This design was run with a modified .lib file in place of the original IHP SG13G2 PDK's. Gate delays, capacitances and power were changed (see the excerpt below), so these are not the results of the original IHP SG13G2. The PDK's .lef, .gds and wire RC files are unchanged.

`src/rtl/xorexec_mc.sv`:
```
// ---------------------------------------------------------------------------
// xorexec_mc - multi-channel xor executor
//
// Words arrive on a shared push port tagged with a channel number and are
// buffered in per-channel input FIFOs. A round-robin arbiter issues at most
// one word per clock into a single exec register that XORs the word with the
// channel key. In chained mode the result also becomes the new key. Results
// leave through a shared first-word-fall-through output FIFO with a channel tag.
//
// Ports:
//   clk, rst_n          clock (rising edge), asynchronous active-low reset
//   ififo_push/_ch      push idata into input FIFO of channel ififo_ch
//   idata               push data
//   ififo_not_full      per-channel input FIFO has space (registered)
//   key_wr/_ch/_data    write key of channel key_ch
//   chain_en            1 = chained key, 0 = static key (sampled at issue)
//   ofifo_pop           consume output FIFO head
//   ofifo_rdy           output FIFO non-empty
//   odata, och          output FIFO head data and channel tag
//   ovf_err             sticky per-channel flag: push to a full channel
// ---------------------------------------------------------------------------
module xorexec_mc #(
   parameter int DWIDTH = 8,
   parameter int NCH    = 4,
   parameter int IDEPTH = 4,
   parameter int ODEPTH = 8,
   parameter logic [DWIDTH-1:0] KEY_INIT = {DWIDTH{1'b0}}
) (
   input  logic                     clk,
   input  logic                     rst_n,
   input  logic                     ififo_push,
   input  logic [$clog2(NCH)-1:0]   ififo_ch,
   input  logic [DWIDTH-1:0]        idata,
   output logic [NCH-1:0]           ififo_not_full,
   input  logic                     key_wr,
   input  logic [$clog2(NCH)-1:0]   key_ch,
   input  logic [DWIDTH-1:0]        key_data,
   input  logic                     chain_en,
   input  logic                     ofifo_pop,
   output logic                     ofifo_rdy,
   output logic [DWIDTH-1:0]        odata,
   output logic [$clog2(NCH)-1:0]   och,
   output logic [NCH-1:0]           ovf_err
);
   localparam int CW  = $clog2(NCH);
   localparam int IAW = $clog2(IDEPTH);
   localparam int OAW = $clog2(ODEPTH);
   localparam logic [IAW:0]   IFULL  = (IAW+1)'(IDEPTH);
   localparam logic [OAW+1:0] OSLOTS = (OAW+2)'(ODEPTH);

   logic [1:0]        rst_sync_r;
   logic              rst_int_n_s;

   logic [DWIDTH-1:0] imem_r [NCH][IDEPTH];
   logic [IAW-1:0]    iwptr_r [NCH];
   logic [IAW-1:0]    irptr_r [NCH];
   logic [IAW:0]      icnt_r [NCH];
   logic [IAW:0]      icnt_nxt_s [NCH];
   logic [NCH-1:0]    not_full_r, ovf_r;
   logic [NCH-1:0]    nonempty_s, push_vec_s, accept_vec_s, issue_vec_s;

   logic [DWIDTH-1:0] key_r [NCH];
   logic [CW-1:0]     rr_ptr_r, win_s;
   logic              any_s, space_s, issue_s;
   logic [DWIDTH-1:0] result_s;

   logic              exec_valid_r;
   logic [DWIDTH-1:0] exec_data_r;
   logic [CW-1:0]     exec_ch_r;

   logic [DWIDTH-1:0] odmem_r [ODEPTH];
   logic [CW-1:0]     ocmem_r [ODEPTH];
   logic [OAW-1:0]    owptr_r, orptr_r, orptr_nxt_s;
   logic [OAW:0]      ocnt_r, ocnt_kept_s, ocnt_nxt_s;
   logic              opop_s, ordy_r;
   logic [DWIDTH-1:0] odata_r, odata_nxt_s;
   logic [CW-1:0]     och_r, och_nxt_s;

   // Reset synchronizer: assertion is immediate, release is aligned to clk.
   always_ff @(posedge clk or negedge rst_n) begin
      if (!rst_n) begin
         rst_sync_r <= 2'b00;
      end else begin
         rst_sync_r <= {rst_sync_r[0], 1'b1};
      end
   end
   assign rst_int_n_s = rst_sync_r[1];

   // Round-robin arbiter: scan downward so the lowest offset from rr_ptr wins.
   always_comb begin
      logic [CW-1:0] idx;
      win_s = rr_ptr_r;
      any_s = 1'b0;
      idx   = rr_ptr_r;
      for (int c = 0; c < NCH; c++) begin
         nonempty_s[c] = (icnt_r[c] != {(IAW+1){1'b0}});
      end
      for (int i = NCH - 1; i >= 0; i--) begin
         idx   = rr_ptr_r + CW'(i);
         win_s = nonempty_s[idx] ? idx : win_s;
         any_s = any_s | nonempty_s[idx];
      end
   end

   // Issue gate counts the exec word as already occupying an output slot.
   always_comb begin
      space_s  = ({1'b0, ocnt_r} + {{(OAW+1){1'b0}}, exec_valid_r}) < OSLOTS;
      issue_s  = any_s & space_s;
      result_s = imem_r[win_s][irptr_r[win_s]] ^ key_r[win_s];
   end

   // Per-channel push acceptance; an issue in the same cycle frees a slot.
   always_comb begin
      for (int c = 0; c < NCH; c++) begin
         issue_vec_s[c]  = issue_s && (win_s == CW'(c));
         push_vec_s[c]   = ififo_push && (ififo_ch == CW'(c));
         accept_vec_s[c] = push_vec_s[c] && ((icnt_r[c] < IFULL) || issue_vec_s[c]);
         icnt_nxt_s[c]   = icnt_r[c] + {{IAW{1'b0}}, accept_vec_s[c]}
                                     - {{IAW{1'b0}}, issue_vec_s[c]};
      end
   end

   // Input FIFO storage (no reset needed: pointers define validity).
   always_ff @(posedge clk) begin
      for (int c = 0; c < NCH; c++) begin
         if (accept_vec_s[c]) begin
            imem_r[c][iwptr_r[c]] <= idata;
         end
      end
   end

   // Input FIFO pointers, counts, registered not-full and sticky overflow.
   always_ff @(posedge clk or negedge rst_int_n_s) begin
      if (!rst_int_n_s) begin
         for (int c = 0; c < NCH; c++) begin
            iwptr_r[c] <= {IAW{1'b0}};
            irptr_r[c] <= {IAW{1'b0}};
            icnt_r[c]  <= {(IAW+1){1'b0}};
         end
         not_full_r <= {NCH{1'b1}};
         ovf_r      <= {NCH{1'b0}};
      end else begin
         for (int c = 0; c < NCH; c++) begin
            if (accept_vec_s[c]) begin
               iwptr_r[c] <= iwptr_r[c] + IAW'(1);
            end
            if (issue_vec_s[c]) begin
               irptr_r[c] <= irptr_r[c] + IAW'(1);
            end
            if (push_vec_s[c] && !accept_vec_s[c]) begin
               ovf_r[c] <= 1'b1;
            end
            icnt_r[c]     <= icnt_nxt_s[c];
            not_full_r[c] <= (icnt_nxt_s[c] < IFULL);
         end
      end
   end

   // Exec register, RR pointer and keys; an explicit key write beats chaining.
   always_ff @(posedge clk or negedge rst_int_n_s) begin
      if (!rst_int_n_s) begin
         exec_valid_r <= 1'b0;
         exec_data_r  <= {DWIDTH{1'b0}};
         exec_ch_r    <= {CW{1'b0}};
         rr_ptr_r     <= {CW{1'b0}};
         for (int c = 0; c < NCH; c++) begin
            key_r[c] <= KEY_INIT;
         end
      end else begin
         exec_valid_r <= issue_s;
         if (issue_s) begin
            exec_data_r <= result_s;
            exec_ch_r   <= win_s;
            rr_ptr_r    <= win_s + CW'(1);
         end
         for (int c = 0; c < NCH; c++) begin
            if (key_wr && (key_ch == CW'(c))) begin
               key_r[c] <= key_data;
            end else if (issue_vec_s[c] && chain_en) begin
               key_r[c] <= result_s;
            end
         end
      end
   end

   // Output FIFO next state; the head is re-registered so odata/och are flops.
   always_comb begin
      opop_s      = ofifo_pop && ordy_r;
      orptr_nxt_s = orptr_r + (opop_s ? OAW'(1) : OAW'(0));
      ocnt_kept_s = ocnt_r - {{OAW{1'b0}}, opop_s};
      ocnt_nxt_s  = ocnt_kept_s + {{OAW{1'b0}}, exec_valid_r};
      if (ocnt_nxt_s == {(OAW+1){1'b0}}) begin
         odata_nxt_s = odata_r;
         och_nxt_s   = och_r;
      end else if (ocnt_kept_s == {(OAW+1){1'b0}}) begin
         // FIFO was empty apart from the word written this edge.
         odata_nxt_s = exec_data_r;
         och_nxt_s   = exec_ch_r;
      end else begin
         odata_nxt_s = odmem_r[orptr_nxt_s];
         och_nxt_s   = ocmem_r[orptr_nxt_s];
      end
   end

   // Output FIFO storage.
   always_ff @(posedge clk) begin
      if (exec_valid_r) begin
         odmem_r[owptr_r] <= exec_data_r;
         ocmem_r[owptr_r] <= exec_ch_r;
      end
   end

   // Output FIFO pointers, count and registered head outputs.
   always_ff @(posedge clk or negedge rst_int_n_s) begin
      if (!rst_int_n_s) begin
         owptr_r <= {OAW{1'b0}};
         orptr_r <= {OAW{1'b0}};
         ocnt_r  <= {(OAW+1){1'b0}};
         ordy_r  <= 1'b0;
         odata_r <= {DWIDTH{1'b0}};
         och_r   <= {CW{1'b0}};
      end else begin
         if (exec_valid_r) begin
            owptr_r <= owptr_r + OAW'(1);
         end
         orptr_r <= orptr_nxt_s;
         ocnt_r  <= ocnt_nxt_s;
         ordy_r  <= (ocnt_nxt_s != {(OAW+1){1'b0}});
         odata_r <= odata_nxt_s;
         och_r   <= och_nxt_s;
      end
   end

   assign ififo_not_full = not_full_r;
   assign ovf_err        = ovf_r;
   assign ofifo_rdy      = ordy_r;
   assign odata          = odata_r;
   assign och            = och_r;

endmodule
```
`config.mk`:
```
export PLATFORM = ihp-sg13g2
export DESIGN_NAME = xorexec_mc
export DESIGN_NICKNAME = d
export VERILOG_FILES = /design/src/rtl/xorexec_mc.sv
export SDC_FILE = /design/constraint.sdc
export NUM_CORES = 1
export LEC_CHECK = 0
export BUFFER_PORTS_ARGS = -buffer_cell sg13g2_buf_2
export CORE_MARGIN = 25
export CORE_UTILIZATION = 45
export DETAILED_ROUTE_END_ITERATION = 8
export LIB_FILES = /design/modified/sg13g2_stdcell_typ_1p20V_25C.lib
export MAX_ROUTING_LAYER = Metal4
export PLACE_DENSITY_LB_ADDON = 0.12
export SLEW_MARGIN = 20
export SYNTH_ARGS = -nofsm -noshare
export SYNTH_HDL_FRONTEND = slang
export SYNTH_SLANG_ARGS = --single-unit
```
`constraint.sdc`:
```
create_clock -name clk -period 4.4 [get_ports clk]
set_input_delay 0.44 -clock clk [delete_from_list [all_inputs] [get_ports clk]]
set_output_delay 0.44 -clock clk [all_outputs]
set_load 0.02 [all_outputs]
```
`ihp-sg13g2_excerpts/config.mk`:
```
# Excerpt of ihp-sg13g2/config.mk
# The design's config.mk overrides what is set with ?=.
export DONT_USE_CELLS += \
sg13g2_lgcp_1 \
sg13g2_sighold \
sg13g2_slgcp_1 \
sg13g2_dfrbp_2
export CORE_MARGIN ?= 17.5
export PLACE_DENSITY ?= 0.65
export MIN_ROUTING_LAYER    ?= Metal2
export MAX_ROUTING_LAYER    ?= Metal5
```
`ihp-sg13g2_excerpts/tech.lef`:
```
# Excerpt of ihp-sg13g2/lef/sg13g2_tech.lef
LAYER Metal2
  TYPE ROUTING ;
  DIRECTION VERTICAL ;
  PITCH 0.48 ;
  WIDTH 0.20 ;
END Metal2
LAYER Metal3
  TYPE ROUTING ;
  DIRECTION HORIZONTAL ;
  PITCH 0.42 ;
  WIDTH 0.20 ;
END Metal3
LAYER Metal4
  TYPE ROUTING ;
  DIRECTION VERTICAL ;
  PITCH 0.48 ;
  WIDTH 0.20 ;
END Metal4
LAYER Metal5
  TYPE ROUTING ;
  DIRECTION HORIZONTAL ;
  PITCH 0.42 ;
  WIDTH 0.20 ;
END Metal5
# Excerpt of ihp-sg13g2/lef/sg13g2_stdcell.lef
SITE CoreSite
  CLASS CORE ;
  SIZE 0.48 BY 3.78 ;
END CoreSite
```
`ihp-sg13g2_excerpts/setRC.tcl`:
```
# Excerpt of ihp-sg13g2/setRC.tcl
# Resistance in kohm and capacitance in pF, per um of wire. Final timing uses extracted values instead.
set_layer_rc -layer Metal2 -resistance 2.53519E-03 -capacitance 1.69121E-04
set_layer_rc -layer Metal3 -resistance 1.54329E-03 -capacitance 1.82832E-04
set_layer_rc -layer Metal4 -resistance 6.31424E-04 -capacitance 1.66454E-04
set_layer_rc -layer Metal5 -resistance 6.84051E-04 -capacitance 8.57431E-05
set_wire_rc -signal -resistance 2.07259E-03 -capacitance 1.73072E-04
set_wire_rc -clock -resistance 2.48603E-03 -capacitance 1.44812E-04
```
`ihp-sg13g2_excerpts/modified/cells.lib`:
```
/* modified .lib (not the original values) */
/* Excerpt of the modified library that the flow read. Cells: for some kinds of gate, the type with
   the most total area after synthesis (run 1). It also covers part of the worst setup path after
   layout (run 1). Some of that path's arcs have their delay table, with only the index points near
   the path's slews and loads. Where several tables fit an arc's edges, the slowest sets its delay;
   tables that set no delay on this path are left out. Further tables are examples, with their first
   few index points only. Everything else is left out. */
/* /design/modified/sg13g2_stdcell_typ_1p20V_25C.lib (modified) */
library (sg13g2_stdcell_typ_1p20V_25C) {
  delay_model : table_lookup;
  capacitive_load_unit (1,pf);
  leakage_power_unit : "1pW";
  time_unit : "1ns";
  voltage_unit : "1V";
  nom_voltage : 1.2;
  power_lut_template (POWER_7x7ds1) {
    variable_1 : input_transition_time;
    variable_2 : total_output_net_capacitance;
  }
  lu_table_template (TIMING_DELAY_7x7ds1) {
    variable_1 : input_net_transition;
    variable_2 : total_output_net_capacitance;
  }
  power_lut_template (passive_POWER_7x1ds1) {
    variable_1 : input_transition_time;
  }
  cell (sg13g2_a221oi_1) {
    area : 14.5152;
    pin (Y) {
      direction : "output";
      function : "!((A1*A2)+(B1*B2)+C1)";
      max_capacitance : 0.3;
      timing () {
        related_pin : "B2";
        timing_sense : negative_unate;
        timing_type : combinational;
        when : "(A1 * !A2 * B1 * !C1)";
        cell_rise (TIMING_DELAY_7x7ds1) {
          index_1 ("0.0186, 0.0966");
          index_2 ("0.001, 0.0234, 0.039");
          values ( \
            "0.168518, 0.481833, 0.69732", \
            "0.213939, 0.530016, 0.746026" \
          );
        }
      }
    }
    pin (A1) {
      direction : "input";
      capacitance : 0.00255123;
      rise_capacitance : 0.00252947;
      fall_capacitance : 0.00257299;
    }
    pin (A2) {
      direction : "input";
      capacitance : 0.00258212;
      rise_capacitance : 0.00262365;
      fall_capacitance : 0.0025406;
    }
    pin (B1) {
      direction : "input";
      capacitance : 0.0025151;
      rise_capacitance : 0.00250794;
      fall_capacitance : 0.00252225;
    }
    pin (B2) {
      direction : "input";
      capacitance : 0.00259771;
      rise_capacitance : 0.00265331;
      fall_capacitance : 0.00254211;
    }
    pin (C1) {
      direction : "input";
      capacitance : 0.00245607;
      rise_capacitance : 0.0025227;
      fall_capacitance : 0.00238945;
    }
  }
  cell (sg13g2_a22oi_1) {
    area : 10.8486;
    cell_leakage_power : 105.537;
    pin (Y) {
      direction : "output";
      function : "!((A1*A2)+(B1*B2))";
      max_capacitance : 0.3;
    }
    pin (A1) {
      direction : "input";
      capacitance : 0.0026691;
      rise_capacitance : 0.00264929;
      fall_capacitance : 0.00268892;
    }
    pin (A2) {
      direction : "input";
      capacitance : 0.00266229;
      rise_capacitance : 0.00270647;
      fall_capacitance : 0.00261812;
    }
    pin (B1) {
      direction : "input";
      capacitance : 0.00261257;
      rise_capacitance : 0.00273054;
      fall_capacitance : 0.0024946;
    }
    pin (B2) {
      direction : "input";
      capacitance : 0.00259324;
      rise_capacitance : 0.00264776;
      fall_capacitance : 0.00253872;
    }
  }
  cell (sg13g2_and2_1) {
    area : 9.072;
    cell_leakage_power : 89.4465;
    pin (X) {
      direction : "output";
      function : "(A*B)";
      max_capacitance : 0.3;
      timing () {
        related_pin : "A";
        timing_sense : positive_unate;
        timing_type : combinational;
        cell_rise (TIMING_DELAY_7x7ds1) {
          index_1 ("0.0186, 0.0966");
          index_2 ("0.001, 0.0234");
          values ( \
            "0.0656345, 0.133731", \
            "0.0975023, 0.166563" \
          );
        }
      }
    }
    pin (A) {
      direction : "input";
      capacitance : 0.00241543;
      rise_capacitance : 0.00241715;
      fall_capacitance : 0.0024137;
    }
    pin (B) {
      direction : "input";
      capacitance : 0.00240931;
      rise_capacitance : 0.00246002;
      fall_capacitance : 0.0023586;
    }
  }
  cell (sg13g2_buf_1) {
    area : 7.2576;
    cell_leakage_power : 124.658;
    pin (X) {
      direction : "output";
      function : "A";
      max_capacitance : 0.3;
      internal_power () {
        related_pin : "A";
        rise_power (POWER_7x7ds1) {
          index_1 ("0.0186, 0.0966");
          index_2 ("0.001, 0.0234");
          values ( \
            "0.00622872, 0.00667562", \
            "0.00593292, 0.00629923" \
          );
        }
      }
    }
    pin (A) {
      direction : "input";
      capacitance : 0.00203705;
      rise_capacitance : 0.00206346;
      fall_capacitance : 0.00201065;
    }
  }
  cell (sg13g2_buf_2) {
    area : 9.072;
    pin (X) {
      direction : "output";
      function : "A";
      max_capacitance : 0.6;
      timing () {
        related_pin : "A";
        timing_sense : positive_unate;
        timing_type : combinational;
        cell_rise (TIMING_DELAY_7x7ds1) {
          index_1 ("0.3294, 0.6408");
          index_2 ("0.001, 0.0468");
          values ( \
            "0.279609, 0.420382", \
            "0.367715, 0.526581" \
          );
        }
      }
    }
    pin (A) {
      direction : "input";
      capacitance : 0.00235733;
      rise_capacitance : 0.0023967;
      fall_capacitance : 0.00231797;
    }
  }
  cell (sg13g2_dfrbpq_1) {
    area : 48.9888;
    cell_leakage_power : 428.833;
    pin (Q) {
      direction : "output";
      function : "IQ";
      max_capacitance : 0.3;
      timing () {
        related_pin : "CLK";
        timing_sense : non_unate;
        timing_type : rising_edge;
        cell_fall (TIMING_DELAY_7x7ds1) {
          index_1 ("0.0186, 0.0966, 0.174");
          index_2 ("0.0234, 0.039");
          values ( \
            "0.2844, 0.331474", \
            "0.33572, 0.38298", \
            "0.370066, 0.417274" \
          );
        }
      }
    }
    pin (CLK) {
      direction : "input";
      capacitance : 0.00243732;
      rise_capacitance : 0.00261303;
      fall_capacitance : 0.00223232;
      internal_power () {
        rise_power (passive_POWER_7x1ds1) {
          index_1 ("0.0186, 0.0966");
          values ( \
            "0.0146922, 0.0141785" \
          );
        }
      }
    }
    pin (D) {
      direction : "input";
      capacitance : 0.00124927;
      rise_capacitance : 0.00124039;
      fall_capacitance : 0.00125815;
    }
    pin (RESET_B) {
      direction : "input";
      capacitance : 0.00447626;
      rise_capacitance : 0.004485;
      fall_capacitance : 0.00446897;
    }
    ff (IQ,IQN) {
      clear : "RESET_B'";
      clocked_on : "CLK";
      next_state : "D";
    }
  }
  cell (sg13g2_inv_1) {
    area : 5.4432;
    cell_leakage_power : 56.7029;
    pin (Y) {
      direction : "output";
      function : "!(A)";
      max_capacitance : 0.3;
      timing () {
        related_pin : "A";
        timing_sense : negative_unate;
        timing_type : combinational;
        cell_rise (TIMING_DELAY_7x7ds1) {
          index_1 ("0.0186, 0.0966, 0.174");
          index_2 ("0.001, 0.0234, 0.039");
          values ( \
            "0.0339318, 0.14008, 0.211426", \
            "0.0657251, 0.210175, 0.284364", \
            "0.0816078, 0.265699, 0.348541" \
          );
        }
      }
    }
    pin (A) {
      direction : "input";
      capacitance : 0.00263805;
      rise_capacitance : 0.00268566;
      fall_capacitance : 0.00259045;
    }
  }
  cell (sg13g2_mux2_1) {
    area : 18.144;
    cell_leakage_power : 231.559;
    pin (X) {
      direction : "output";
      function : "(!S*A0)+(S*A1)";
      max_capacitance : 0.3;
      timing () {
        related_pin : "A1";
        timing_sense : positive_unate;
        timing_type : combinational;
        cell_fall (TIMING_DELAY_7x7ds1) {
          index_1 ("0.0186, 0.0966");
          index_2 ("0.001, 0.0234, 0.039");
          values ( \
            "0.186228, 0.329795, 0.401827", \
            "0.247056, 0.392519, 0.464926" \
          );
        }
      }
      internal_power () {
        related_pin : "S";
        rise_power (POWER_7x7ds1) {
          index_1 ("0.0186, 0.0966");
          index_2 ("0.001, 0.0234");
          values ( \
            "0.0161567, 0.0168341", \
            "0.0159941, 0.0166372" \
          );
        }
      }
    }
    pin (A0) {
      direction : "input";
      capacitance : 0.00214102;
      rise_capacitance : 0.00217372;
      fall_capacitance : 0.00210832;
    }
    pin (A1) {
      direction : "input";
      capacitance : 0.00222115;
      rise_capacitance : 0.00225371;
      fall_capacitance : 0.00218859;
    }
    pin (S) {
      direction : "input";
      capacitance : 0.00388874;
      rise_capacitance : 0.00392437;
      fall_capacitance : 0.0038531;
    }
  }
  cell (sg13g2_nand2_1) {
    area : 7.2576;
    cell_leakage_power : 60.1217;
    pin (Y) {
      direction : "output";
      function : "!(A*B)";
      max_capacitance : 0.3;
    }
    pin (A) {
      direction : "input";
      capacitance : 0.00274163;
      rise_capacitance : 0.00278126;
      fall_capacitance : 0.00270201;
    }
    pin (B) {
      direction : "input";
      capacitance : 0.00282921;
      rise_capacitance : 0.00294123;
      fall_capacitance : 0.00271719;
    }
  }
  cell (sg13g2_nand2b_1) {
    area : 9.072;
    pin (Y) {
      direction : "output";
      function : "!(!A_N*B)";
      max_capacitance : 0.3;
      timing () {
        related_pin : "A_N";
        timing_sense : positive_unate;
        timing_type : combinational;
        cell_fall (TIMING_DELAY_7x7ds1) {
          index_1 ("0.0966, 0.174");
          index_2 ("0.001, 0.0234");
          values ( \
            "0.129956, 0.262337", \
            "0.157331, 0.290119" \
          );
        }
      }
    }
    pin (A_N) {
      direction : "input";
      capacitance : 0.00213007;
      rise_capacitance : 0.00215849;
      fall_capacitance : 0.00210165;
    }
    pin (B) {
      direction : "input";
      capacitance : 0.0028741;
      rise_capacitance : 0.00298652;
      fall_capacitance : 0.00276169;
    }
  }
  cell (sg13g2_nor2_1) {
    area : 7.2576;
    cell_leakage_power : 54.7295;
    pin (Y) {
      direction : "output";
      function : "!(A+B)";
      max_capacitance : 0.3;
      timing () {
        related_pin : "A";
        timing_sense : negative_unate;
        timing_type : combinational;
        cell_rise (TIMING_DELAY_7x7ds1) {
          index_1 ("0.0186, 0.0966, 0.174");
          index_2 ("0.001, 0.0234, 0.039");
          values ( \
            "0.0650192, 0.268021, 0.407179", \
            "0.101696, 0.316262, 0.455888", \
            "0.121625, 0.358354, 0.49976" \
          );
        }
      }
    }
    pin (A) {
      direction : "input";
      capacitance : 0.00343597;
      rise_capacitance : 0.00340376;
      fall_capacitance : 0.00346817;
    }
    pin (B) {
      direction : "input";
      capacitance : 0.00329854;
      rise_capacitance : 0.00338183;
      fall_capacitance : 0.00321523;
    }
  }
  cell (sg13g2_o21ai_1) {
    area : 9.072;
    cell_leakage_power : 72.1848;
    pin (Y) {
      direction : "output";
      function : "!((A1+A2)*B1)";
      max_capacitance : 0.3;
      timing () {
        related_pin : "A1";
        timing_sense : negative_unate;
        timing_type : combinational;
        cell_fall (TIMING_DELAY_7x7ds1) {
          index_1 ("0.3294, 0.6408");
          index_2 ("0.001, 0.0234");
          values ( \
            "0.125961, 0.28764", \
            "0.155479, 0.371158" \
          );
        }
      }
    }
    pin (A1) {
      direction : "input";
      capacitance : 0.00384357;
      rise_capacitance : 0.00394917;
      fall_capacitance : 0.00373797;
    }
    pin (A2) {
      direction : "input";
      capacitance : 0.00380828;
      rise_capacitance : 0.0040214;
      fall_capacitance : 0.00359517;
    }
    pin (B1) {
      direction : "input";
      capacitance : 0.00365898;
      rise_capacitance : 0.00376157;
      fall_capacitance : 0.00355639;
    }
  }
  cell (sg13g2_or2_1) {
    area : 9.072;
    cell_leakage_power : 124.087;
    pin (X) {
      direction : "output";
      function : "(A+B)";
      max_capacitance : 0.3;
    }
    pin (A) {
      direction : "input";
      capacitance : 0.00241938;
      rise_capacitance : 0.00241011;
      fall_capacitance : 0.00242863;
    }
    pin (B) {
      direction : "input";
      capacitance : 0.00225118;
      rise_capacitance : 0.00230198;
      fall_capacitance : 0.00220036;
    }
  }
  cell (sg13g2_or3_1) {
    area : 12.7008;
    pin (X) {
      direction : "output";
      function : "(A+B+C)";
      max_capacitance : 0.3;
      timing () {
        related_pin : "B";
        timing_sense : positive_unate;
        timing_type : combinational;
        cell_fall (TIMING_DELAY_7x7ds1) {
          index_1 ("0.0186, 0.0966, 0.174");
          index_2 ("0.001, 0.0234");
          values ( \
            "0.242122, 0.383848", \
            "0.295354, 0.437586", \
            "0.334849, 0.480071" \
          );
        }
      }
    }
    pin (A) {
      direction : "input";
      capacitance : 0.00254235;
      rise_capacitance : 0.00255271;
      fall_capacitance : 0.00253199;
    }
    pin (B) {
      direction : "input";
      capacitance : 0.00247708;
      rise_capacitance : 0.00251309;
      fall_capacitance : 0.00244106;
    }
    pin (C) {
      direction : "input";
      capacitance : 0.00235502;
      rise_capacitance : 0.0024494;
      fall_capacitance : 0.00226064;
    }
  }
  cell (sg13g2_tiehi) {
    area : 7.2576;
    cell_leakage_power : 35.4203;
    pin (L_HI) {
      direction : "output";
      function : "1";
    }
  }
  cell (sg13g2_xnor2_1) {
    area : 14.5152;
    cell_leakage_power : 111.017;
    pin (Y) {
      direction : "output";
      function : "!(A^B)";
      max_capacitance : 0.3;
      timing () {
        related_pin : "B";
        timing_sense : non_unate;
        timing_type : combinational;
        cell_rise (TIMING_DELAY_7x7ds1) {
          index_1 ("0.0966, 0.174");
          index_2 ("0.0234, 0.039");
          values ( \
            "0.309199, 0.438346", \
            "0.358211, 0.488744" \
          );
        }
      }
    }
    pin (A) {
      direction : "input";
      capacitance : 0.00640884;
      rise_capacitance : 0.00644668;
      fall_capacitance : 0.006371;
    }
    pin (B) {
      direction : "input";
      capacitance : 0.00580067;
      rise_capacitance : 0.00582496;
      fall_capacitance : 0.00577639;
    }
  }
}
```
Results with the modified .lib:
# After elaboration in Yosys (flattened, before gate mapping)

Memory sizes are Yosys's and may differ from the RTL's.
Index checks and enable logic that the tools add are counted.

Logic and storage cells: 216
Register bits after elaboration: 104
Memories kept: 3
Input bits: 26
RAM bits: 208
ROM bits: 0
Bits in latches: 0

Equal/unequal tests: 9
Add/subtract/negate cells: 25
$mul: 0
Shift operators: 0
Bitwise operators: 11
Div/mod/pow operators: 0
Reductions and logical operators: 54
Magnitude comparators: 23
Muxes and demuxes: 59

Memories:

| memory  | words | bits a word | read ports | clocked after memory_dff | write ports | line | RTL |
|---|---|---|---|---|---|---|---|
| imem_r  | 4     | 32          | 1          | 0                        | 1           | 54   | `logic [DWIDTH-1:0] imem_r [NCH][IDEPTH];` |
| odmem_r | 8     | 8           | 1          | 0                        | 1           | 71   | `logic [DWIDTH-1:0] odmem_r [ODEPTH];` |
| ocmem_r | 8     | 2           | 1          | 0                        | 1           | 72   | `logic [CW-1:0] ocmem_r [ODEPTH];` |

Operators by type and width:

| kind                | number |
|---|---|
| $mux 32             | 10 |
| $mux 8              | 17 |
| $reduce_or 32->1    | 3 |
| $demux 8 s2         | 4 |
| $bmux 8 s2          | 2 |
| $logic_and 1x1->1   | 29 |
| $lt 3x3->1 const B  | 8 |
| $add 2x1->2 const B | 10 |
| $mux 2              | 10 |
| $ge 3x3->1 const B  | 6 |
| $not 2->3           | 6 |
| $add 3x1->3         | 5 |
| $eq 2x2->1 const B  | 6 |
| $lt 2x3->1 const B  | 4 |
| $lt 3x1->1 const B  | 4 |
| $reduce_bool 3->1   | 4 |
| $sub 3x1->3         | 4 |
| $mux 1              | 11 |
| $bmux 1 s2          | 4 |
| $logic_not 4->1     | 2 |
| $reduce_bool 2->1   | 4 |
| $xor 8x8->8         | 1 |
| $eq 2x1->1 const B  | 3 |
| $logic_not 2->1     | 3 |
| 12 further kinds    | 21 |

# Longest topological paths before layout

Gate-level depths: netlist (run 1).

Depth after elaboration: 18
Depth in mapped cells: 14
Depth with buffers taken out: 10

# Worst setup path after synthesis (run 1)

No wires, ideal clock.

Kind: register to register
From: register icnt_r[2] (netlist name)
To: register key_r[13] (netlist name)
Clock period less this slack: 3.344 ns
Cell stages (with the launch flop): 14
Setup slack: 1.056 ns
Buffers on the path: 4
Arrival: 3.160 ns
Path through: dfrbpq_1 buf_8 or3_1 buf_4 nand2b_1 a221oi_1 nand2_2 mux4_1 buf_4 buf_16 mux2_1 mux2_1 xnor2_1 o21ai_1

Cells in the longest elaborated chain, start to end: 18

Ends and longest elaborated chain:

| item                                       | line     | RTL |
|---|---|---|
| start, declared                            | 57       | `logic [IAW:0] icnt_r [NCH];` |
| start signal, assigned by index            | 138      | `icnt_r[c] <= {(IAW+1){1'b0}};` |
| start signal, assigned by index            | 153      | `icnt_r[c] <= icnt_nxt_s[c];` |
| $reduce_bool 3->1 *                        | 96       | `nonempty_s[c] = (icnt_r[c] != {(IAW+1){1'b0}});` |
| $bmux 1 s2                                 | 100, 101 |  |
| $mux 1 (not written as such)               | 100, 101 |  |
| $mux 2 (4 in series)                       | 100      | `win_s = nonempty_s[idx] ? idx : win_s;` |
| $not 2->3 (not written as such)            | 109      | `result_s = imem_r[win_s][irptr_r[win_s]] ^ key_r[win_s];` |
| $bmux 2 s2                                 | 109      |  |
| $mux 2 (not written as such) (2 in series) | 109      |  |
| $not 2->3 (not written as such)            | 109      |  |
| $bmux 8 s2                                 | 109      |  |
| $mux 8 (not written as such) (2 in series) | 109      |  |
| $xor 8x8->8                                | 109      |  |
| $mux 8                                     | 179      | `end else if (issue_vec_s[c] && chain_en) begin` |
| $mux 8                                     | 177      | `if (key_wr && (key_ch == CW'(c))) begin` |
| end signal, assigned by index              | 178      | `key_r[c] <= key_data;` |
| end signal, assigned by index              | 180      | `key_r[c] <= result_s;` |
| end, declared                              | 62       | `logic [DWIDTH-1:0] key_r [NCH];` |

Every way passes the cells marked *; elsewhere a longest branch is shown, timed or not. The select of a mux whose other input is x is not followed.
A chain may end at the register's enable or synchronous reset.

# Final worst setup path (run 1)

From: register icnt_r[2] (netlist name)
To: register key_r[19] (netlist name)

Same word-level chain as after synthesis.

# Cells and area after synthesis (run 1), for the excerpt's cell types

Cells by type:

| cell type        | number | area (um^2) |
|---|---|---|
| dfrbpq_1         | 312    | 15284.5 |
| mux2_1           | 247    | 4481.6 |
| buf_1            | 86     | 624.2 |
| o21ai_1          | 62     | 562.5 |
| xnor2_1          | 35     | 508.0 |
| a22oi_1          | 33     | 358.0 |
| nand2_1          | 43     | 312.1 |
| and2_1           | 32     | 290.3 |
| nor2_1           | 27     | 196.0 |
| inv_1            | 20     | 108.9 |
| buf_2            | 9      | 81.6 |
| or2_1            | 8      | 72.6 |
| nand2b_1         | 7      | 63.5 |
| a221oi_1         | 1      | 14.5 |
| or3_1            | 1      | 12.7 |
| tiehi            | 1      | 7.3 |
| other types (19) | 195    | 3870.1 |
| all cells        | 1119   | 26848.2 |

# Slew, load and delay along the final worst setup path (run 1)

With extracted wires. A load is pins plus wire; the timer also models wire resistance, so a delay can differ from the table's value at that load.

Kind: register to register
Clock arrival at the launching flip-flop: 0.6155 ns

Arc by arc:

| cell type | timing arc | transitions  | input wire delay (ns) | input slew (ns) | fanout | load capacitance (pF) | cell delay (ns) |
|---|---|---|---|---|---|---|---|
| dfrbpq_1  | CLK to Q   | rise to fall | 0.0000                | 0.0486          | 6      | 0.0258                | 0.3112 |
| or3_1     | B to X     | fall to fall | 0.0003                | 0.1153          | 6      | 0.0210                | 0.4322 |
| nand2b_1  | A_N to Y   | fall to fall | 0.0002                | 0.1733          | 1      | 0.0036                | 0.1722 |
| a221oi_1  | B2 to Y    | fall to rise | 0.0000                | 0.0860          | 2      | 0.0109                | 0.3471 |
| nand2_2   | A to Y     | rise to fall | 0.0001                | 0.3147          | 2      | 0.0114                | 0.1591 |
| mux4_1    | S0 to X    | fall to rise | 0.0001                | 0.1200          | 7      | 0.0623                | 0.7894 |
| buf_2     | A to X     | rise to rise | 0.0010                | 0.5056          | 8      | 0.0437                | 0.4699 |
| mux2_1    | S to X     | rise to fall | 0.0002                | 0.1968          | 1      | 0.0034                | 0.3935 |
| mux2_1    | A1 to X    | fall to fall | 0.0000                | 0.0743          | 1      | 0.0085                | 0.2783 |
| xnor2_1   | B to Y     | fall to rise | 0.0001                | 0.0988          | 5      | 0.0288                | 0.3548 |
| o21ai_1   | A1 to Y    | rise to fall | 0.0003                | 0.3713          | 1      | 0.0035                | 0.1489 |

Arrival: 4.4745 ns
Data required time: 4.8223 ns
Setup slack: 0.3478 ns

Results with the modified .lib:
==> metrics, run 1 <==
die area=86600 µm²; gr ovfl total=0; Die W=294 µm; internal power=0.0130 W; post-synth cell types=35; Initial Utilization=45.6%; Power Density=520 nW/µm²; Seq/Total Area, Yosys=56.9%; Max Slew Vio Count=0; Metal4 wire length=651 µm; Clock power frac=14.7%; post-synth top area share=56.9%; ANT nets after route=0; DR WL/cell=31.5 µm; antenna cells=0; Buffers on Ports=44; skew final=17.3 ps; CTS Root Cell=buf_8; final setup TNS=0 ps; CTS tree=done; sw power=0.00288 W; maxcap violations=0; number of nets in the layout=1441; htree depth=3; Period minus WS final=4050 ps; Setup Viol. Count Final=0; CP Capture Type=flop; crit path launch type=flop; Die Y=294 µm; clock buffer count from CTS=48; initial drt markers=394; Synth-to-Final Area Change=13.7%; syn_area_per_cell=24.0 µm²; worst min-delay path category=in -> async; status=complete, no violations; Comb pwr share=35.5%; vias in the first global route=9614; tap cells=0; CTS max path bufs=3; fill count=3094; via-per-instance ratio=6.29; Lkg Pwr=1320 nW; top post-synthesis cells by count=dfrbpq_1, mux2_1, buf_1, o21ai_1, mux4_1; synth top area cells=dfrbpq_1, mux2_1, mux4_1, buf_1, o21ai_1; Clock transition at path regs=50 ps; Metal3 WL=19.5 mm; clock sinks=312; R2R depth=10; Synth area leader=dfrbpq_1; WL final=44.6 mm; fin util=51.9%; switching part of the total=18.1%; FP Rows=64; Max Fclk=0.247 GHz; Worst-Skew Late Latency=620 ps; RSZ-0062 raised after global routing=false; WL Metal2=24.4 mm; TritonRoute pass-1 iters=4; Slew @ Worst Pin=766 ps; Tot GR Track Use=9.38%; Req. time, crit path=4820 ps; ys flop type=dfrbpq_1; area of the core=58900 µm²; Setup CP Type=reg -> reg; max-fanout violation count=0; initial antenna violation count=0; Mapped Area=26800 µm²; io pins=45; GP Congestion=0.589; count leader, synth=dfrbpq_1; first-pass GRT wire length=68.3 mm; CP max FO=8; via count=8887; Worst VDD drop=0.00592 V; Final period util=92.1%; relative slew slack=69.5%; Yosys warning count=1; register bit count reported by yosys=312; Gate Count Post-Synth=1119; critical path arrival=4470 ps; share of total power in sequential cells=49.8%; Final Hold Vio Count=0; DP HPWL=33.0 mm; drc violations=0; largest net degree at the start of global routing=9; layout cell share with drive strength beyond 1=8.27%
## worst paths after layout
kind | startpoint | to | slack (ps)
worst max-delay path | icnt_r[2] | key_r[19] | 350
worst min-delay path | rst_n | rst_sync_r[1] | 90
worst max register to register | icnt_r[2] | key_r[19] | 350
worst min register to register | rst_sync_r[0] | rst_sync_r[1] | 270
max in group asynchronous | rst_sync_r[1] | iwptr_r[7] | 2380
min in group clk | idata[2] | imem_r[3][10] | 170
## layout make-up
class	count	area, µm²	area share [%]
Clock buffer	49	2030	6.64
Inverter	20	109	0.356
Multi-Input combinational cell	675	10400	34.1
Sequential cell	312	15300	50.1
Tie cell	209	1520	4.97
Timing Repair Buffer	149	1190	3.91
## stage by stage
| step | total power [W] | hold WS [ps] | setup WS (ps) | instances | instance area [µm²] |
|---|---|---|---|---|---|
| after floorplan | 0.0128 | 251 | 1060 | 1327 | 28400 |
| after global placement | 0.0136 | 254 | 356 | 1365 | 28500 |
| after detailed placement | 0.0137 | 252 | 288 | 1365 | 28500 |
| after CTS | 0.0160 | 41.5 | 292 | 1414 | 30500 |
| after global routing | 0.0165 | 24.2 | 41.3 | 1414 | 30500 |
| final | 0.0159 | 85.5 | 348 | 1414 | 30500 |
## power groups by stage
stage / combinational, W / clock [W] / sequential [W]
2_1_floorplan: 0.00504 / 0 / 0.00779
4_1_cts: 0.00568 / 0.00237 / 0.00792
5_1_grt: 0.00599 / 0.00248 / 0.00801
3_5_place_dp: 0.00566 / 0 / 0.00800
6_report: 0.00563 / 0.00234 / 0.00790
3_3_place_gp: 0.00562 / 0 / 0.00798
## sequential cells by signal, summed over array words and instances, names as in the netlist, 3 cells and up
register / flops
ovf_err: 4
ocmem_r: 16
imem_r: 128
odmem_r: 64
irptr_r: 8
icnt_r: 12
owptr_r: 3
ififo_not_full: 4
odata: 8
ocnt_r: 4
orptr_r: 3
key_r: 32
iwptr_r: 8
exec_data_r: 8
## critical path: stages, from the launching register on
cell      delay [ps]
dfrbpq_1         310
or3_1            430
nand2b_1         170
a221oi_1         350
nand2_2          160
mux4_1           790
buf_2            470
mux2_1           390
mux2_1           280
xnor2_1          350
o21ai_1          150
## logic make-up after synthesis
family / synth area share (%)
flops: 56.9
other cells: 0.0270
mux: 25.1
buf+inv: 4.28
simple gates: 6.32
compound gates: 5.00
xor+xnor: 2.38
## cells in the final DEF, fill, tap and decap left out
| cell | synthesis | routed |
|---|---|---|
| nand2_1 | 43 | 43 |
| nand4_1 | 3 | 3 |
| mux2_1 | 247 | 247 |
| nor2b_1 | 21 | 21 |
| and3_1 | 3 | 3 |
| nor3_1 | 7 | 7 |
| nor2_1 | 27 | 27 |
| nand2_2 | 1 | 1 |
| a22oi_1 | 33 | 33 |
| nand2b_1 | 7 | 7 |
| nor2_2 | 2 | 2 |
| tiehi | 1 | 209 |
| inv_1 | 20 | 20 |
| a21oi_1 | 30 | 30 |
| xor2_1 | 9 | 9 |
| nand3_1 | 18 | 18 |
| a221oi_1 | 1 | 1 |
| buf_2 | 9 | 53 |
| or2_1 | 8 | 8 |
| a21o_1 | 6 | 6 |
| buf_16 | 1 | 40 |
| nor3_2 | 7 | 7 |
| o21ai_1 | 62 | 62 |
| nand3b_1 | 7 | 7 |
| nor4_1 | 1 | 1 |
| dfrbpq_1 | 312 | 312 |
| buf_8 | 8 | 10 |
| xnor2_1 | 35 | 35 |
| mux4_1 | 59 | 59 |
| and2_1 | 32 | 32 |
| or3_1 | 1 | 1 |
| or4_1 | 1 | 1 |
| a21oi_2 | 4 | 4 |
| buf_1 | 86 | 95 |
## repair_timing
item,4_1_cts,5_1_grt
setup buffers,0,0
hold buffers,0,0
endpoints found under the setup margin,0,2
gates resized for setup,0,1
## layer usage
layer,vias up,part of all wire (%),global-route usage (%)
Metal1,4678,-,-
Metal2,4129,55,17.0
Metal3,80,44,10.8
Metal4,0,1.5,0
Metal5,-,0,-
No activity file was read; power rests on OpenSTA's default activity.
==> inputs of run 2 (changes only) <==
Settings changed: ABC_AREA set to 1.
Results with the modified .lib:
==> metrics, run 2 <==
die area=90000 µm² (+4.0%); TritonRoute pass-1 iters=5 (+1); reg-to-reg endpoint=key_r[12]; WL Metal2=29.5 mm (+21%); Die Y=300 µm (+2.0%); crit path launch type=flop; GP Congestion=0.582 (-1.2%); ys flop type=dfrbpq_1; clock sinks=312 (unchanged); WL final=57.1 mm (+28%); commonest non-fill, non-tap cell in the layout=nand2_1; via count=12600 (+42%); io pins=45 (unchanged); top post-synthesis cells by count=nand2_1, dfrbpq_1, o21ai_1, nand3_1, inv_1; R2R Setup Slk=390 ps (+40 ps); pre-CTS WS=471 ps (+183 ps); htree depth=3 (unchanged); vias in the first global route=12900 (+34%); Worst-Skew Late Latency=630 ps (about the same); skew final=16.1 ps (-1.26 ps); max FFs per register=128 (unchanged); crit path to=key_r[12]; synth top area cells=dfrbpq_1, nand2_1, o21ai_1, nand3_1, buf_8; Final Hold Vio Count=0 (unchanged); DR WL/cell=27.1 µm (-14%); Reg2Reg Launch Point=rr_ptr_r[0]; Setup CP Type=reg -> reg; area of the core=61300 µm² (+4.2%); first-pass GRT wire length=87.6 mm (+28%); register bit count reported by yosys=312 (unchanged); CTS max path bufs=3 (unchanged); Synth-to-Final Area Change=13.1%; Initial Utilization=45.9% (+0.27 points); Die W=300 µm (+2.0%); FP Rows=65 (+1.6%); post-synth cell types=36 (+2.9%); Slew @ Worst Pin=797 ps (+30.6 ps); gr ovfl total=0 (unchanged); Max Slew Vio Count=0 (unchanged); max-fanout violation count=0 (unchanged); Buffers on Ports=44 (unchanged); antenna cells=0 (unchanged); Metal3 WL=25.3 mm (+30%); Worst setup startpoint=rr_ptr_r[0]; Req. time, crit path=4840 ps (+20 ps); count leader, synth=nand2_1; critical path arrival=4450 ps (-20 ps); ANT nets after route=0 (unchanged); Tot GR Track Use=11.5% (+2.1 points); Metal4 wire length=2.24 mm (+240%); Max Fclk=0.249 GHz (+0.99%); relative slew slack=68.2% (-1.2 points); Synth area leader=dfrbpq_1; tap cells=0 (unchanged); Worst Slack Setup Final=388 ps (+39.8 ps); largest net degree at the start of global routing=9 (unchanged); commonest non-fill, non-tap cells in the layout=nand2_1, dfrbpq_1, o21ai_1; Period minus WS final=4010 ps (-39.8 ps); layout cell share with drive strength beyond 1=7.63% (-0.64 points); Clock transition at path regs=50 ps (about the same); status=complete, no violations; CP Capture Type=flop; initial antenna violation count=0 (unchanged); clock buffer count from CTS=48 (unchanged); maxcap violations=0 (unchanged); via-per-instance ratio=5.98 (-4.9%); CTS tree=done; final setup TNS=0 ps (unchanged); fill count=3552 (+15%); DP HPWL=43.6 mm (+32%); CTS Root Cell=buf_8; drc violations=0 (unchanged); R2R depth=20 (+10); Seq/Total Area, Yosys=54.3% (-2.6 points); Final period util=91.2% (-0.91 points); post-synth top area share=54.3% (-2.6 points); syn_area_per_cell=16.0 µm² (-33%); Mapped Area=28100 µm² (+4.8%); Gate Count Post-Synth=1760 (+57%); initial drt markers=721 (+83%); worst min-delay path category=in -> async; Yosys warning count=1 (unchanged); Setup Viol. Count Final=0 (unchanged); number of nets in the layout=2137 (+48%); CP max FO=8 (unchanged)
## run 2: layer usage
layer / up-vias / track usage (%) / part of all wire (%)
Metal2: 5769 / 20.0 / 52
Metal4: 0 / 0.373 / 3.9
Metal1: 6575 / - / -
Metal5: - / - / 0
Metal3: 271 / 13.5 / 44
## run 2: timing repair
item                       4_1_cts  5_1_grt
setup buffers                    0        3
resized for setup                0        4
hold buffers                     0        0
setup endpoints to repair        0       13
## run 2: logic make-up after synthesis
group / count (synthesis) / share of synthesized area [%]
compound gates: 345 / 11.6
xor+xnor: 35 / 1.81
buf+inv: 193 / 7.15
flops: 312 / 54.3
mux: 4 / 0.258
other cells: 1 / 0.0258
simple gates: 870 / 24.8
## run 2: worst min-delay path by stage
| stage | cells after the start | from | to | slack, ps |
|---|---|---|---|---|
| floorplan | 0 | rst_sync_r[0] | rst_sync_r[1] | 250 |
| global placement | 0 | rst_sync_r[0] | rst_sync_r[1] | 250 |
| detailed placement | 0 | rst_sync_r[0] | rst_sync_r[1] | 260 |
| CTS | 1 | rst_n | rst_sync_r[0] | 40 |
| global route | 1 | rst_n | rst_sync_r[0] | 20 |
| finish | 1 | rst_n | rst_sync_r[0] | 80 |
## run 2: layout make-up
class | count | area (µm²) | area share, %
repair buffers | 216 | 1750 | 5.51
multi-input cells | 1254 | 10800 | 34.1
inverters | 70 | 397 | 1.25
tie cells | 209 | 1520 | 4.77
clock buffers | 49 | 2030 | 6.37
flip-flops and latches | 312 | 15300 | 48.0
## run 2: critical path, stage by stage, from the launching register on
cell	delay, ps
dfrbpq_1	410
buf_1	310
nand3_1	220
nand3_1	130
nand2_1	100
nand2_1	120
nand3_1	150
nand2_2	190
buf_1	350
buf_1	300
buf_1	330
nand3_1	150
and2_1	110
and2_1	90
nand2_1	50
nand3_1	280
nand2_1	140
nand2_1	110
nand2_2	100
nand2_1	90
nand2_1	80
## run 2: per-stage QoR
stage	cells	cell area, µm²	utilization [%]	hold WS (ps)
3_3_place_gp	2058	29800	48.5	253
4_1_cts	2107	31800	51.8	44.3
6_report	2110	31800	51.9	79.3
5_1_grt	2110	31800	51.9	24.2
2_1_floorplan	1968	29600	-	251
3_5_place_dp	2058	29800	48.5	256
Power of run 2 is left out: the tool's default activity adds up to more than one toggle a clock period on the data nets, which glitch-free logic cannot reach.
==> inputs of run 3 (changes only) <==
Settings changed: BUFFER_PORTS_ARGS -buffer_cell sg13g2_buf_2 to not set, DONT_BUFFER_PORTS set to 1.
Results with the modified .lib:
==> metrics, run 3 (synthesis gave the netlist of run 2 again) <==
gr ovfl total=0 (unchanged); Worst Path Buf+Inv=3 (-1); Req. time, crit path=4850 ps (about the same); # Post-CTS Setup Buffers=0 (unchanged); WL final=57.0 mm (-0.29%); tap cells=0 (unchanged); Period minus WS final=4020 ps (+6.09 ps); Setup Viol. Count Final=0 (unchanged); crit path launch type=flop; CP Capture Type=flop; CTS max path bufs=3 (unchanged); FP Rows=65 (unchanged); relative slew slack=68.0% (-0.26 points); maxcap violations=0 (unchanged); critical path arrival=4470 ps (+20 ps); layout cell share with drive strength beyond 1=5.42% (-2.2 points); RSZ-0062 raised after global routing=false; Clock transition at path regs=50 ps (about the same); CTS tree=done; commonest non-fill, non-tap cell in the layout=nand2_1; Max Slew Vio Count=0 (unchanged); die area=90000 µm² (unchanged); Crit path top cell by count=nand2_1; clock buffer count from CTS=48 (unchanged); status=complete, no violations; worst min-delay path category=in -> reg; initial antenna violation count=0 (unchanged); R2R Setup Slk=380 ps (about the same); Slew @ Worst Pin=803 ps (+6.53 ps); GP Congestion=0.579 (-0.58%); first-pass GRT wire length=87.7 mm (about the same); final setup TNS=0 ps (unchanged); via-per-instance ratio=6.06 (+1.3%); Setup CP Type=reg -> reg; TritonRoute pass-1 iters=5 (unchanged); skew final=29.4 ps (+13.3 ps); Worst-Skew Late Latency=640 ps (about the same); htree depth=3 (unchanged); via count=12600 (+0.048%); clock sinks=312 (unchanged); CP max FO=8 (unchanged); Synth-to-Final Area Change=12.5%; area of the core=61300 µm² (unchanged); drc violations=0 (unchanged); max-fanout violation count=0 (unchanged); Final Hold Vio Count=0 (unchanged); DP HPWL=43.4 mm (-0.33%); Max Fclk=0.249 GHz (-0.15%); ANT nets after route=0 (unchanged); vias in the first global route=12900 (+0.039%); initial drt markers=640 (-11%); number of nets in the layout=2110 (-1.3%); Initial Utilization=45.9% (unchanged); commonest non-fill, non-tap cells in the layout=nand2_1, dfrbpq_1, o21ai_1; Crit-path slowest cell=buf_1; max FFs per register=128 (unchanged); cell family contributing the most delay on the critical path=simple AND/OR/NAND/NOR gates; largest net degree at the start of global routing=9 (unchanged); Die Y=300 µm (unchanged); Die W=300 µm (unchanged); Tot GR Track Use=11.5% (about the same); DR WL/cell=27.3 µm (+1.0%); CTS Root Cell=buf_8; Final period util=91.3% (+0.14 points); worst path cell trace=buf_1, xnor2_1, nand3_1, and2_1, nand2_1, nand2_2, nand2_1, nand2_2, nor2_2, buf_1, buf_1, a22oi_1, nand2_1, nand3_1, nand2_2, nand2_1, nand2_1; io pins=45 (unchanged); crit-path max cell delay=520 ps (+110 ps); antenna cells=0 (unchanged); Buffers on Ports=0 (-100%)
[run 3: path summary, 6_finish.rpt]
| kind | from | endpoint | depth (start not counted) |
|---|---|---|---|
| worst max-delay path | rr_ptr_r[0] | key_r[20] | 17 |
| worst min-delay path | key_data[6] | key_r[6] | 2 |
| worst max register to register | rr_ptr_r[0] | key_r[20] | 17 |
| worst min register to register | rst_sync_r[0] | rst_sync_r[1] | 0 |
| max in group asynchronous | rst_sync_r[1] | ovf_err[2] | 3 |
| min in group asynchronous | rst_n | rst_sync_r[1] | 1 |
[run 3: worst register-to-register path, stage by stage (launching register included)]
cell      delay (ps)
dfrbpq_1         410
buf_1            300
xnor2_1          200
nand3_1          220
and2_1           120
nand2_1           80
nand2_2          110
nand2_1           80
nand2_2          170
nor2_2           290
buf_1            500
buf_1            520
a22oi_1          190
nand2_1          180
nand3_1          170
nand2_2          140
nand2_1           90
nand2_1           80
[run 3: layer usage]
metal	global-route usage, %	wire, µm
Metal2	19.6	29000
Metal3	14.0	26200
Metal4	0.143	1760
Metal5	-	0
[run 3: cell type report]
type | instances | area, µm²
fillers | 3558 | 29700
repair buffers | 189 | 1580
tie cells | 209 | 1520
flip-flops and latches | 312 | 15300
clock buffers | 49 | 2030
inverters | 70 | 397
multi-input cells | 1254 | 10800
[run 3: stage by stage]
stage / setup slack (ps) / instance area, µm² / utilization (%) / std cells / hold WS [ps]
2_1_floorplan: 1500 / 29600 / - / 1968 / 251
3_5_place_dp: 330 / 29400 / 47.9 / 2020 / 253
3_3_place_gp: 462 / 29400 / 47.9 / 2020 / 253
4_1_cts: 282 / 31600 / 51.5 / 2079 / 0.0321
6_report: 382 / 31600 / 51.6 / 2083 / 41.6
5_1_grt: 5.10 / 31600 / 51.6 / 2083 / 1.45
[run 3: timing repair]
action,CTS,global route
setup endpoints to repair,0,8
endpoints found under the hold margin,24,4
hold buffers,10,4
gates resized for setup,0,2
Power of run 3 is left out for the same reason.
